--- src/rtl/robin_pkg.sv ---
// Shared command bytes and loader state encoding for the host-side program loader.
package robin_pkg;

   localparam logic [7:0] CMD_LOAD = 8'h4C;
   localparam logic [7:0] CMD_READ = 8'h52;
   localparam logic [7:0] CMD_GO   = 8'h47;
   localparam logic [7:0] CMD_STOP = 8'h58;
   localparam logic [7:0] RSP_OK   = 8'h4B;
   localparam logic [7:0] RSP_HALT = 8'h48;
   localparam logic [7:0] RSP_ERR  = 8'h3F;

   typedef logic [2:0] loader_state_t;

   localparam loader_state_t ST_IDLE  = 3'd0;
   localparam loader_state_t ST_HDR   = 3'd1;
   localparam loader_state_t ST_LOAD  = 3'd2;
   localparam loader_state_t ST_RADDR = 3'd3;
   localparam loader_state_t ST_RSEND = 3'd4;
   localparam loader_state_t ST_GO    = 3'd5;
   localparam loader_state_t ST_RUN   = 3'd6;
   localparam loader_state_t ST_ACK   = 3'd7;

   // Go carries only an address; load and read also carry a 16-bit length.
   function automatic logic [2:0] hdr_bytes(input logic [7:0] cmd);
      return (cmd == CMD_GO) ? 3'd2 : 3'd4;
   endfunction

endpackage

--- src/rtl/loader_hdr.sv ---
// Header byte collector: shifts incoming bytes into a word and flags the last one.
module loader_hdr (
   input  logic        clk,
   input  logic        reset,
   input  logic        clear,
   input  logic [2:0]  need,
   input  logic        in_valid,
   input  logic [7:0]  in_data,
   output logic [31:0] word_next,
   output logic        last
);

   logic [23:0] word_q;
   logic [2:0]  cnt_q;

   // word_next includes the byte on the bus so the caller can act in the same cycle.
   assign word_next = {word_q, in_data};
   assign last      = in_valid && (cnt_q == need - 3'd1);

   always_ff @(posedge clk) begin
      if (reset || clear) begin
         word_q <= 24'h0;
         cnt_q  <= 3'd0;
      end else if (in_valid) begin
         word_q <= word_next[23:0];
         cnt_q  <= cnt_q + 3'd1;
      end
   end

endmodule

--- src/rtl/prog_loader.sv ---
// UART-driven program loader/monitor: loads RAM, dumps RAM, and runs the cpu until halted.
module prog_loader
   import robin_pkg::*;
#(
   parameter int unsigned addr_width = 9,
   parameter int unsigned rd_lat     = 2
) (
   input  logic                  clk,
   input  logic                  reset,
   input  logic [7:0]            rx_data,
   input  logic                  rx_valid,
   output logic                  rx_ready,
   output logic [7:0]            tx_data,
   output logic                  tx_valid,
   input  logic                  tx_ready,
   output logic [addr_width-1:0] mem_raddr,
   input  logic [7:0]            mem_rdata,
   output logic [addr_width-1:0] mem_waddr,
   output logic [7:0]            mem_wdata,
   output logic                  mem_write,
   output logic                  cpu_reset,
   output logic                  cpu_halt,
   input  logic                  cpu_halted,
   output logic [addr_width-1:0] start_address,
   output logic                  busy
);

   typedef logic [addr_width-1:0] addr_t;

   localparam logic [7:0] WAIT_LAST = 8'(rd_lat - 1);

   loader_state_t state_q, state_d;
   addr_t         addr_q, addr_d;
   addr_t         start_q, start_d;
   logic [15:0]   len_q, len_d;
   logic [7:0]    cmd_q, cmd_d;
   logic [7:0]    rsp_q, rsp_d;
   logic [7:0]    wait_q, wait_d;
   addr_t         mem_waddr_q;
   logic [7:0]    mem_wdata_q;
   logic          mem_write_q;
   logic          cpu_halt_q;

   logic [31:0]   hdr_word;
   logic          hdr_last;
   logic          unused_hdr;

   loader_hdr u_hdr (
      .clk       (clk),
      .reset     (reset),
      .clear     (state_q != ST_HDR),
      .need      (hdr_bytes(cmd_q)),
      .in_valid  (rx_valid && (state_q == ST_HDR)),
      .in_data   (rx_data),
      .word_next (hdr_word),
      .last      (hdr_last)
   );

   assign unused_hdr = ^hdr_word[31:16+addr_width];

   always_comb begin
      state_d  = state_q;
      addr_d   = addr_q;
      start_d  = start_q;
      len_d    = len_q;
      cmd_d    = cmd_q;
      rsp_d    = rsp_q;
      wait_d   = wait_q;
      rx_ready = 1'b0;
      tx_valid = 1'b0;
      tx_data  = 8'h00;
      unique case (state_q)
         ST_IDLE: begin
            rx_ready = 1'b1;
            if (rx_valid) begin
               cmd_d = rx_data;
               if (rx_data == CMD_LOAD || rx_data == CMD_READ || rx_data == CMD_GO) begin
                  state_d = ST_HDR;
               end else begin
                  rsp_d   = RSP_ERR;
                  state_d = ST_ACK;
               end
            end
         end
         ST_HDR: begin
            rx_ready = 1'b1;
            if (hdr_last) begin
               if (cmd_q == CMD_GO) begin
                  addr_d  = hdr_word[addr_width-1:0];
                  state_d = ST_GO;
               end else begin
                  addr_d = hdr_word[16 +: addr_width];
                  len_d  = hdr_word[15:0];
                  rsp_d  = RSP_OK;
                  wait_d = 8'd0;
                  if (hdr_word[15:0] == 16'd0) begin
                     state_d = ST_ACK;
                  end else if (cmd_q == CMD_LOAD) begin
                     state_d = ST_LOAD;
                  end else begin
                     state_d = ST_RADDR;
                  end
               end
            end
         end
         ST_LOAD: begin
            rx_ready = 1'b1;
            if (rx_valid) begin
               addr_d = addr_q + addr_t'(1);
               len_d  = len_q - 16'd1;
               if (len_q == 16'd1) state_d = ST_ACK;
            end
         end
         ST_RADDR: begin
            if (wait_q == WAIT_LAST) state_d = ST_RSEND;
            else                     wait_d  = wait_q + 8'd1;
         end
         ST_RSEND: begin
            // mem_raddr is held on addr_q, so mem_rdata stays stable under back-pressure.
            tx_valid = 1'b1;
            tx_data  = mem_rdata;
            if (tx_ready) begin
               addr_d  = addr_q + addr_t'(1);
               len_d   = len_q - 16'd1;
               wait_d  = 8'd0;
               state_d = (len_q == 16'd1) ? ST_ACK : ST_RADDR;
            end
         end
         ST_GO: begin
            start_d = addr_q;
            state_d = ST_RUN;
         end
         ST_RUN: begin
            rx_ready = 1'b1;
            if (cpu_halted) begin
               rsp_d   = RSP_HALT;
               state_d = ST_ACK;
            end
         end
         ST_ACK: begin
            tx_valid = 1'b1;
            tx_data  = rsp_q;
            if (tx_ready) state_d = ST_IDLE;
         end
         default: state_d = ST_IDLE;
      endcase
      if (reset) begin
         rx_ready = 1'b0;
         tx_valid = 1'b0;
      end
   end

   always_ff @(posedge clk) begin
      if (reset) begin
         state_q     <= ST_IDLE;
         addr_q      <= '0;
         start_q     <= '0;
         len_q       <= 16'd0;
         cmd_q       <= 8'h00;
         rsp_q       <= 8'h00;
         wait_q      <= 8'd0;
         mem_waddr_q <= '0;
         mem_wdata_q <= 8'h00;
         mem_write_q <= 1'b0;
         cpu_halt_q  <= 1'b0;
      end else begin
         state_q     <= state_d;
         addr_q      <= addr_d;
         start_q     <= start_d;
         len_q       <= len_d;
         cmd_q       <= cmd_d;
         rsp_q       <= rsp_d;
         wait_q      <= wait_d;
         mem_write_q <= (state_q == ST_LOAD) && rx_valid;
         if ((state_q == ST_LOAD) && rx_valid) begin
            mem_waddr_q <= addr_q;
            mem_wdata_q <= rx_data;
         end
         // Pulsed even if cpu_halted arrives together with the stop byte.
         cpu_halt_q  <= (state_q == ST_RUN) && rx_valid && (rx_data == CMD_STOP);
      end
   end

   assign mem_raddr     = addr_q;
   assign mem_waddr     = mem_waddr_q;
   assign mem_wdata     = mem_wdata_q;
   assign mem_write     = mem_write_q;
   assign cpu_reset     = (state_q != ST_RUN);
   assign cpu_halt      = cpu_halt_q;
   assign start_address = start_q;
   assign busy          = (state_q != ST_IDLE);

endmodule

--- config.mk ---
export PLATFORM = asap7
export DESIGN_NAME = prog_loader
export DESIGN_NICKNAME = d
export VERILOG_FILES = /design/src/rtl/robin_pkg.sv /design/src/rtl/loader_hdr.sv /design/src/rtl/prog_loader.sv
export SDC_FILE = /design/constraint.sdc
export NUM_CORES = 1
export LEC_CHECK = 0
export ABC_CLOCK_PERIOD_IN_PS = 350
export BUFFER_PORTS_ARGS = -buffer_cell BUFx2_ASAP7_75t_R
export CORE_MARGIN = 1
export CORE_UTILIZATION = 55
export CORNER = BC
export DETAILED_ROUTE_END_ITERATION = 10
export PLACE_DENSITY = 0.74
export REMOVE_ABC_BUFFERS = 1
export SYNTH_ARGS = -nofsm -noshare
export SYNTH_HDL_FRONTEND = slang
export SYNTH_HIERARCHICAL = 1
export SYNTH_MINIMUM_KEEP_SIZE = 0
export SYNTH_SLANG_ARGS = --single-unit
--- constraint.sdc ---
# times in ps, capacitances in fF
create_clock -name clk -period 350 [get_ports clk]
set_clock_uncertainty 20 [all_clocks]
set_input_delay 70 -clock clk [delete_from_list [all_inputs] [get_ports clk]]
set_output_delay 70 -clock clk [all_outputs]
set_load 10 [all_outputs]
Word level (Yosys, flattened, before mapping):

Index checks and enable logic that the tools add are counted.

* flip-flop bits (word level): 100
* logic and storage cells: 110
* input bits: 21

* multiplexer cells: 41
* add/subtract/negate cells: 5
* reductions and logical operators: 22
* eq/ne operators: 29

Operators by type and width (count)
* $mux W8: 9
* $mux W16: 4
* $eq A8 B7 Y1 const B: 6
* $pmux W16 S3: 1
* $pmux W8 S3: 2
* $mux W3: 13
* $mux W9: 4
* $pmux W9 S3: 1
* $pmux W3 S8: 1
* $ne A2 B2 Y1 const B: 11
* $eq A16 B1 Y1 const B: 1
* $logic_not A16 Y1: 1
* $pmux W8 S2: 1
* $sub A16 B1 Y16 const B: 1
* $eq A3 B3 Y1 const B: 4
* $reduce_bool A3 Y1: 4
* $reduce_and A5 Y1: 2
* $add A9 B1 Y9 const B: 1
* $add A8 B1 Y8 const B: 1
* $eq A8 B1 Y1 const B: 1
* $reduce_and A8 Y1: 1
* $eq A3 B2 Y1 const B: 2
* $reduce_and A6 Y1: 1
* $logic_and A1 B1 Y1: 5
* other kinds (13): 19

Depth between registers and ports, before layout:

Gate-level depths: netlist of the first run.

* depth after elaboration: 7
* mapped depth: 14
* mapped depth without buffers: 12

Hierarchy:

Netlist of the first run, hierarchy kept.

By module, submodules not included
* prog_loader: times used 1, cells an instance 537, sequential area each 22.162 um2, area an instance 64.298 um2
* loader_hdr: times used 1, cells an instance 134, sequential area each 7.873 um2, area an instance 17.423 um2

Worst setup path before layout of the first run:

Ideal clock, no wire load.

* path type: in2reg
* start: in rx_valid
* end: reg len_q[7]
* data required time: 319.9 ps
* stages on the path: 13
* data arrival time: 291.1 ps
* path slack: 28.8 ps
* cells stage by stage: BUFx2 -> AND2x2 -> BUFx6f -> INVx6 -> BUFx12f -> AOI21x1 -> OA31x2 -> AND3x1 -> OAI21x1 -> AOI21x1 -> BUFx2 -> OAI21x1 -> OA211x2

* cells in the longest elaborated chain, start to end: 4
* elaborated cells on any way between the ends: 5

RTL lines
* start, declared: RTL line prog_loader.sv:11 `input logic rx_valid,`
* $logic_and A1 B1 Y1: RTL line prog_loader.sv:53 `.in_valid (rx_valid && (state_q == ST_HDR)),`
* $logic_and A1 B1 Y1: RTL line loader_hdr.sv:18 `assign last = in_valid && (cnt_q == need - 3'd1);`
* named net hdr_last: RTL line prog_loader.sv:45 `logic hdr_last;`
* $ne A2 B2 Y1 (no source line)
* $reduce_and A5 Y1 (no source line)
* end signal, assigned: RTL line prog_loader.sv:170 `len_q <= len_d;`
* end, declared: RTL line prog_loader.sv:35 `logic [15:0] len_q, len_d;`

The timed path passes the listed nets, and every way through them passes these cells.
A chain may end at the register's enable or synchronous reset.

Final worst setup path of the first run:

* start: reg state_q[2]
* end: out tx_valid

* cells in the longest elaborated chain, start to end: 4
* elaborated cells on any way between the ends: 5

RTL lines
* start, declared: RTL line prog_loader.sv:32 `loader_state_t state_q, state_d;`
* start signal, assigned: RTL line prog_loader.sv:167 `state_q <= state_d;`
* $eq A3 B3 Y1: RTL line prog_loader.sv:72 `unique case (state_q)`
* $reduce_or A2 Y1 (no source line) (*)
* $mux W1 (*): RTL line prog_loader.sv:72
* $mux W1 (*): RTL line prog_loader.sv:147 `if (reset) begin`
* end, declared: RTL line prog_loader.sv:14 `output logic tx_valid,`

Every way passes the cells marked *; elsewhere a longest branch is shown, timed or not.

==> results.toml, run 1 <==
[run_status]
status = "finished, final reports clean"

[cells_and_area]
design_area_um2 = 84.9
drive_gt1_frac = 0.337
final_core_util = 0.618
nets = 710
diodes = 0
syn2layout_area_growth_pct = 8.90
fin_cells = 780

[cts]
cts_tree = "built"
cts-buffers-inserted = 9
root_buffer = "BUFx4"
post-cts-setup-buffers = 0
ctsLongestPathBuffers = 2
cts.sinks = 96
cts_hold_buffers = 0
path_clk_slew_ps = 22
h-tree-depth = 3
cts_resized = 0
clk_latency_ps = 50

[floorplan]
design.core.area_um2 = 137
initial_utilization = 0.568
dieWidth_um = 13.9
fp.dieArea_um2 = 193
io_pins = 70
die_h_um = 13.9
core.rowCount = 43

[yosys]
syn_area_per_cell_um2 = 0.121
yosysWarningCount = 33
syn_inst = 643
synth_area_um2 = 77.9

[routing]
wl_m2_um = 611
highest-signal-layer = "M5"
wl_um = 1650
viasPerCell = 7.65
wl_per_cell_um = 2.11
first_iter_violations = 165
m3WireLength_um = 823
drc = 0
vias = 5969
ant_nets = 0
firstDrtPassIters = 4
wl_m4_um = 163

[setup_path]
worstPathArrival_ps = 232
critical_path_class = "flop to output port"
cp-start-kind = "flop"
worstPathRequired_ps = 260
end_kind = "output port"
worst-path-max-fanout = 17

[timing]
fmax_mhz = 3100
hold_viol_final = 0
worstMarginPinSlew_ps = 125
slew_headroom = 0.610
hold_ws_ps = 17.6
finalSetupTns_ps = 0
final.setup.worst_slack_ps = 27.6
rsz0062_at_grt = "no"
setup_viol = 0
drv_slew = 0
finalCritPeriodShare = 0.921
post-route-min-period_ps = 322

[power_and_ir_drop]
power_leakage_nw = 55.5
power_mw = 1.92
power_density_mw_per_mm2 = 22600
ir_worst_vdd_v = 0.00800

[grt]
grt_usage = 0.104
grt-ovfl-total = 0
grt_pass1_vias = 5390
grt_pass1_wl_um = 2600
grt_start_max_net_pins = 51

[place]
dpl.hpwl_um = 1170
port_buffers = 69
pre_cts_slack_ps = 31.6
gp_congestion = 0.557
place_area_um2 = 82.7
placed_cells = 764

[worst_hold_path]
min_path_type = "flop to flop"

[job]
cap_violations = 0
==> state kept, by name, indices dropped and copies added (netlist names) <==
register,cells
u_hdr/word_q,17
len_q,16
mem_raddr,9
mem_waddr,9
start_address,9
cmd_q,8
mem_wdata,8
wait_q,8
rsp_q,4
state_q,3
u_hdr/cnt_q,3
cpu_halt,1
mem_write,1
==> per-layer routing <==
metal	vias up	track usage
M1	2321	-
M2	3247	0.229
M3	349	0.218
M4	52	0.0246
M5	0	0.0317
M6	0	0
M7	-	0
==> report_power, final <==
part           total (mW)  internal (mW)  switching [mW]
logic                1.02          0.403           0.615
clock network       0.298          0.152           0.146
registers           0.606          0.546          0.0594
total                1.92           1.10           0.820
==> worst max-delay path, cell delays in order, from the launching register on <==
cell and delay, ps:
DFFHQNx1 43, BUFx3 25, INVx1 40, OA211x2 45, BUFx2 26
==> final cells by class <==
| class | instances | area [µm²] |
|---|---|---|
| clock buffers | 14 | 2.01 |
| inverters | 89 | 4.01 |
| well taps | 86 | 2.51 |
| clock inverters | 2 | 0.175 |
| repair buffers | 82 | 6.23 |
| flip-flops and latches | 96 | 28.0 |
| multi-input cells | 408 | 41.8 |
| tie cells | 3 | 0.131 |
| fillers | 764 | 52.4 |
==> final timing paths <==
kind              cells after the start                     from  slack (ps)                     end
setup reg to reg                     13    cmd_q[2]$_SDFFE_PP0P_          30  len_q[12]$_SDFFE_PP0P_
hold / removal                        1    rsp_q[3]$_SDFFE_PP0P_          18   rsp_q[3]$_SDFFE_PP0P_
setup / recovery                      4  state_q[2]$_SDFFE_PP0P_          28                tx_valid
hold reg to reg                       1    rsp_q[3]$_SDFFE_PP0P_          18   rsp_q[3]$_SDFFE_PP0P_
==> cells in the final DEF (no fill, tap or decap), types with 2 or more instances in the layout <==
cell type  count
BUFx12         2
BUFx3         12
BUFx2         70
OA222x2        2
AO221x1        2
AO21x1        59
AND4x1        17
OR4x1         10
OA21x2        14
OA211x2       68
INVx1         85
AOI221x1       2
AND5x1         6
OR3x1         20
AO32x1         4
OA22x2         2
DFFHQNx1      96
NOR2x1        14
AOI21x1       17
XOR2x2         2
AOI211x1       5
OR2x2         11
OR5x1          3
OAI21x1       19
INVx2          3
AND3x2         2
NAND2x1       70
AO22x1         5
BUFx4          9
TIELOx1        3
XNOR2x2        2
AND2x2        23
AND3x1        22
Note: power is estimated with default switching activity, not from simulation.
==> inputs of run 2 (changes only) <==
--- a/config.mk
+++ b/config.mk
@@ -5,7 +5,7 @@
 export SDC_FILE = /design/constraint.sdc
 export NUM_CORES = 1
 export LEC_CHECK = 0
-export ABC_CLOCK_PERIOD_IN_PS = 350
+export ABC_CLOCK_PERIOD_IN_PS = 370
 export BUFFER_PORTS_ARGS = -buffer_cell BUFx2_ASAP7_75t_R
 export CORE_MARGIN = 1
 export CORE_UTILIZATION = 55
==> constraint.sdc (replaced) <==
# times in ps, capacitances in fF
create_clock -name clk -period 370 [get_ports clk]
set_clock_uncertainty 20 [all_clocks]
set_input_delay 74 -clock clk [delete_from_list [all_inputs] [get_ports clk]]
set_output_delay 74 -clock clk [all_outputs]
set_load 10 [all_outputs]
==> run 2 against run 1 <==
Against the previous run:
- critical path type is now flop to flop
- count of clock-buffer cells in the layout is 3 lower
- die area stayed put
- routed wire length is 0.73% lower
- non-clock buffer count is 1 lower
- core utilization is 0.63 points lower
- design area is 1.0% lower
- largest power group unchanged
- highest routed layer unchanged
- clock power is 28% lower
==> results.toml, run 2 (synthesis gave the netlist of run 1 again) <==
[cells_and_area]
fillers = 760
layout_commonest_cell = "DFFHQNx1"
diodes = 0
drive_gt1_frac = 0.335
design_area_um2 = 84.0
final_core_util = 0.612
reg_top3 = "u_hdr/word_q: 17 flops, len_q: 16 flops"
nets = 709
layout_common_cells = "DFFHQNx1 (96), INVx1 (85), NAND2x1 (70), BUFx2 (70), OA211x2 (68)"
largest-register = "u_hdr/word_q"
largest_register_ffs = 17
syn2layout_area_growth_pct = 7.80

[grt]
grt_pass1_wl_um = 2620
grt-ovfl-total = 0
grt_usage = 0.104
grt.m2_usage = 0.233
grt_start_max_net_pins = 51
m4_usage = 0.0259
grt_pass1_vias = 5416
gr-max-usage-layer = "M2"
grt.m3_usage = 0.217

[setup_path]
worst-path-max-fanout = 25
cp_cell_sequence = "NOR2x1 > AND4x1 > AND2x4 > INVx2 > XNOR2x2 > AOI21x1 > OA31x2 > AND3x1 > OAI21x1 > AOI21x1 > BUFx3 > OA211x2 > OA21x2"
critPathTopFamily = "compound AO/OA/AOI/OAI gates"
path_common_cell = "AOI21x1"
max_stage_delay_ps = 47
worstPathArrival_ps = 364
critical_path_class = "flop to flop"
cp_num_buf_inv = 2
cp-start-kind = "flop"
end_kind = "flop"
worstPathRequired_ps = 398
crit_slowest_cell = "DFFHQNx1"

[timing]
drv_slew = 0
worstMarginPinSlew_ps = 148
fmax_mhz = 2980
slew_headroom = 0.539
post-route-min-period_ps = 336
finalCritPeriodShare = 0.908
setup_viol = 0
final.setup.worst_slack_ps = 34.1
hold_viol_final = 0
rsz0062_at_grt = "no"

[job]
cap_violations = 0

[routing]
wl_um = 1630
wl_per_cell_um = 2.10
drc = 0
vias = 5877
viasPerCell = 7.55
ant_nets = 0
first_iter_violations = 134
firstDrtPassIters = 4

[place]
dpl.hpwl_um = 1170
place_area_um2 = 82.6
pre_cts_slack_ps = 35.9
gp_congestion = 0.556
port_buffers = 69

[floorplan]
dieWidth_um = 13.9
initial_utilization = 0.568
die_h_um = 13.9
core.rowCount = 43
design.core.area_um2 = 137
io_pins = 70
fp.dieArea_um2 = 193

[cts]
path_clk_slew_ps = 22
root_buffer = "BUFx4"
post-cts-setup-buffers = 0
cts_tree = "built"
cts_resized = 0
cts-buffers-inserted = 9
ctsLongestPathBuffers = 2
h-tree-depth = 3
cts_hold_buffers = 0
cts.sinks = 96
clk_latency_ps = 49

[power_and_ir_drop]
power_mw = 1.74
power_leakage_nw = 54.5
ir_worst_vdd_v = 0.00771
power_density_mw_per_mm2 = 20700

[worst_hold_path]
min_path_type = "flop to flop"

[run_status]
status = "finished, final reports clean"
## run 2: cell types whose count changed in the layout (fill, tap and decap cells not counted), sizes merged
cell  before  now
BUF       96   92
INV       91   93
## run 2: worst reg2reg max path: cells and delay by family (launching register included)
family	cells	stage delay, ps
compound gates	6	123
flops	1	47
simple gates	4	74
buf+inv	2	43
xor+xnor	1	28
## run 2: final timing paths
kind	from	endpoint	slack, ps	cells after the start
hold reg to reg	rsp_q[3]$_SDFFE_PP0P_	rsp_q[3]$_SDFFE_PP0P_	17	1
hold / removal	rsp_q[3]$_SDFFE_PP0P_	rsp_q[3]$_SDFFE_PP0P_	17	1
setup reg to reg	cmd_q[2]$_SDFFE_PP0P_	len_q[8]$_SDFFE_PP0P_	34	13
setup / recovery	cmd_q[2]$_SDFFE_PP0P_	len_q[8]$_SDFFE_PP0P_	34	13
## run 2: routing by layer
| metal | routed length (µm) | vias up |
|---|---|---|
| M7 | 0 | - |
| M6 | 0 | 0 |
| M5 | 45 | 0 |
| M4 | 148 | 49 |
| M3 | 827 | 346 |
| M2 | 612 | 3164 |
| M1 | - | 2318 |
## run 2: cell type report
class / instances / area [µm²] / area share
clock buffer: 11 / 1.11 / 0.0132
sequential: 96 / 28.0 / 0.333
tap: 86 / 2.51 / 0.0298
clock inverter: 4 / 0.365 / 0.00434
inverter: 89 / 4.01 / 0.0477
timing repair buffer: 81 / 6.08 / 0.0724
tie: 3 / 0.131 / 0.00156
multi-input combinational: 408 / 41.8 / 0.498
## run 2: through the flow
step / hold slack (ps) / cells / setup TNS [ps]
after floorplan: 15.0 / 596 / -164
after global placement: 16.4 / 763 / 0
after detailed placement: 16.7 / 763 / 0
after CTS: 17.2 / 778 / 0
after global routing: 19.1 / 778 / 0
final: 17.2 / 778 / 0
## run 2: report_power, final
group          total, mW  switching [mW]  internal, mW
registers          0.573          0.0563         0.517
clock network      0.214           0.138        0.0761
logic              0.955           0.577         0.378
==> inputs of run 3 (changes only) <==
--- a/config.mk
+++ b/config.mk
@@ -10,6 +10,7 @@
 export CORE_MARGIN = 1
 export CORE_UTILIZATION = 55
 export CORNER = BC
+export CTS_BUF_LIST = BUFx4_ASAP7_75t_R
 export DETAILED_ROUTE_END_ITERATION = 10
 export PLACE_DENSITY = 0.74
 export REMOVE_ABC_BUFFERS = 1
==> constraint.sdc (replaced) <==
# times in ps, capacitances in fF
create_clock -name clk -period 370 [get_ports clk]
set_clock_uncertainty 20 [all_clocks]
set_input_delay 74 -clock clk [delete_from_list [all_inputs] [get_ports clk]]
set_output_delay 74 -clock clk [all_outputs]
set_load 5 [all_outputs]
==> run 3 against run 2 <==
Against the previous run:
- sequential share of layout area about the same
- first-iteration DRC count up 40%
- sequential power about the same
- count of clock-buffer cells in the layout unchanged
- largest cell class unchanged
- highest routed layer unchanged
==> results.toml, run 3 (synthesis gave the netlist of run 1 again) <==
[setup_path]
critical_path_class = "flop to flop"
worstPathArrival_ps = 354
worstPathRequired_ps = 391
worst-path-max-fanout = 19
cp-start-kind = "flop"
end_kind = "flop"

[routing]
vias = 5934
viasPerCell = 7.62
wl_per_cell_um = 2.10
wl_um = 1630
ant_nets = 0
firstDrtPassIters = 4
first_iter_violations = 187
drc = 0

[power_and_ir_drop]
power_switching_share = 0.421
power_leakage_nw = 54.7
pwr-share-clk = 0.130
internal_power_mw = 0.974
pwr-share-comb = 0.530
p_sw_mw = 0.708
ir_worst_vdd_v = 0.00669
power_frac_seq = 0.340
power_density_mw_per_mm2 = 20000

[cts]
cts_resized = 0
cts_hold_buffers = 0
post-cts-setup-buffers = 0
clk_latency_ps = 50
cts-buffers-inserted = 9
root_buffer = "BUFx4"
cts_tree = "built"
cts.sinks = 96
h-tree-depth = 3
ctsLongestPathBuffers = 2
path_clk_slew_ps = 22

[timing]
fmax_mhz = 3000
setup_viol = 0
drv_slew = 0
slew_headroom = 0.540
finalSetupTns_ps = 0
worstMarginPinSlew_ps = 147
final.setup.worst_slack_ps = 37.2
hold_viol_final = 0
post-route-min-period_ps = 333
finalCritPeriodShare = 0.899
rsz0062_at_grt = "no"

[grt]
grt_start_max_net_pins = 51
grt_pass1_wl_um = 2620
grt-ovfl-total = 0
grt_usage = 0.105
grt_pass1_vias = 5500

[place]
port_buffers = 69
pre_cts_slack_ps = 32.9
dpl.hpwl_um = 1180
gp_congestion = 0.562

[job]
cap_violations = 0

[cells_and_area]
reg_top3 = "u_hdr/word_q: 17 flops, len_q: 16 flops"
drive_gt1_frac = 0.336
syn2layout_area_growth_pct = 7.95
final_core_util = 0.613
layout_common_cells = "DFFHQNx1 (96), INVx1 (85), NAND2x1 (70)"
diodes = 0
nets = 709
largest_register_ffs = 17
largest-register = "u_hdr/word_q"
layout_commonest_cell = "DFFHQNx1"

[worst_hold_path]
min_path_type = "flop to flop"

[floorplan]
initial_utilization = 0.568
io_pins = 70
design.core.area_um2 = 137
core.rowCount = 43
dieWidth_um = 13.9
die_h_um = 13.9
fp.dieArea_um2 = 193

[run_status]
status = "finished, final reports clean"
## run 3: power by group through the flow
| stage | clock network (mW) | logic [mW] | registers (mW) |
|---|---|---|---|
| after detailed placement | 0 | 0.885 | 0.590 |
| final | 0.218 | 0.891 | 0.573 |
| after global placement | 0 | 0.876 | 0.588 |
| after floorplan | 0 | 0.721 | 0.603 |
| after CTS | 0.220 | 0.888 | 0.573 |
| after global routing | 0.232 | 0.929 | 0.577 |
## run 3: final cells by class
| class | count | area (µm²) |
|---|---|---|
| Tap cell | 86 | 2.51 |
| Inverter | 89 | 4.01 |
| Multi-Input combinational cell | 408 | 41.8 |
| Sequential cell | 96 | 28.0 |
| Tie cell | 3 | 0.131 |
| Clock buffer | 11 | 1.12 |
| Clock inverter | 5 | 0.408 |
| Timing Repair Buffer | 81 | 6.14 |
| Fill cell | 714 | 53.2 |
## run 3: worst max-delay path, cell delays in order (launching register included)
cell	delay [ps]
DFFHQNx1	48
NOR2x1	12
AND4x1	18
AND2x4	18
INVx2	15
XNOR2x2	31
AOI21x1	8
OA31x2	25
AND3x1	23
OAI21x1	14
AOI21x1	29
BUFx6f	27
AO21x1	15
AND3x1	17
## run 3: per-stage QoR
stage	total power, mW	instance area, µm²	hold WS (ps)	std cells
floorplan	1.32	74.0	15.0	596
global placement	1.46	82.6	16.4	763
detailed placement	1.48	82.6	16.6	763
CTS	1.68	84.1	17.3	779
global route	1.74	84.1	19.9	779
finish	1.68	84.1	17.6	779
## run 3: final timing paths
| check | to | start | slack, ps | cells past startpoint |
|---|---|---|---|---|
| max | len_q[2]$_SDFFE_PP0P_ | cmd_q[2]$_SDFFE_PP0P_ | 37 | 13 |
| min | rsp_q[3]$_SDFFE_PP0P_ | rsp_q[3]$_SDFFE_PP0P_ | 18 | 1 |
| max reg2reg | len_q[2]$_SDFFE_PP0P_ | cmd_q[2]$_SDFFE_PP0P_ | 37 | 13 |
| min reg2reg | rsp_q[3]$_SDFFE_PP0P_ | rsp_q[3]$_SDFFE_PP0P_ | 18 | 1 |
## run 3: layer usage
layer	vias to the layer above	wire [µm]	global-route usage
M6	0	0	0
M7	-	0	0
M5	0	58	0.0364
M2	3172	594	0.226
M4	60	165	0.0293
M1	2319	-	-
M3	383	816	0.217
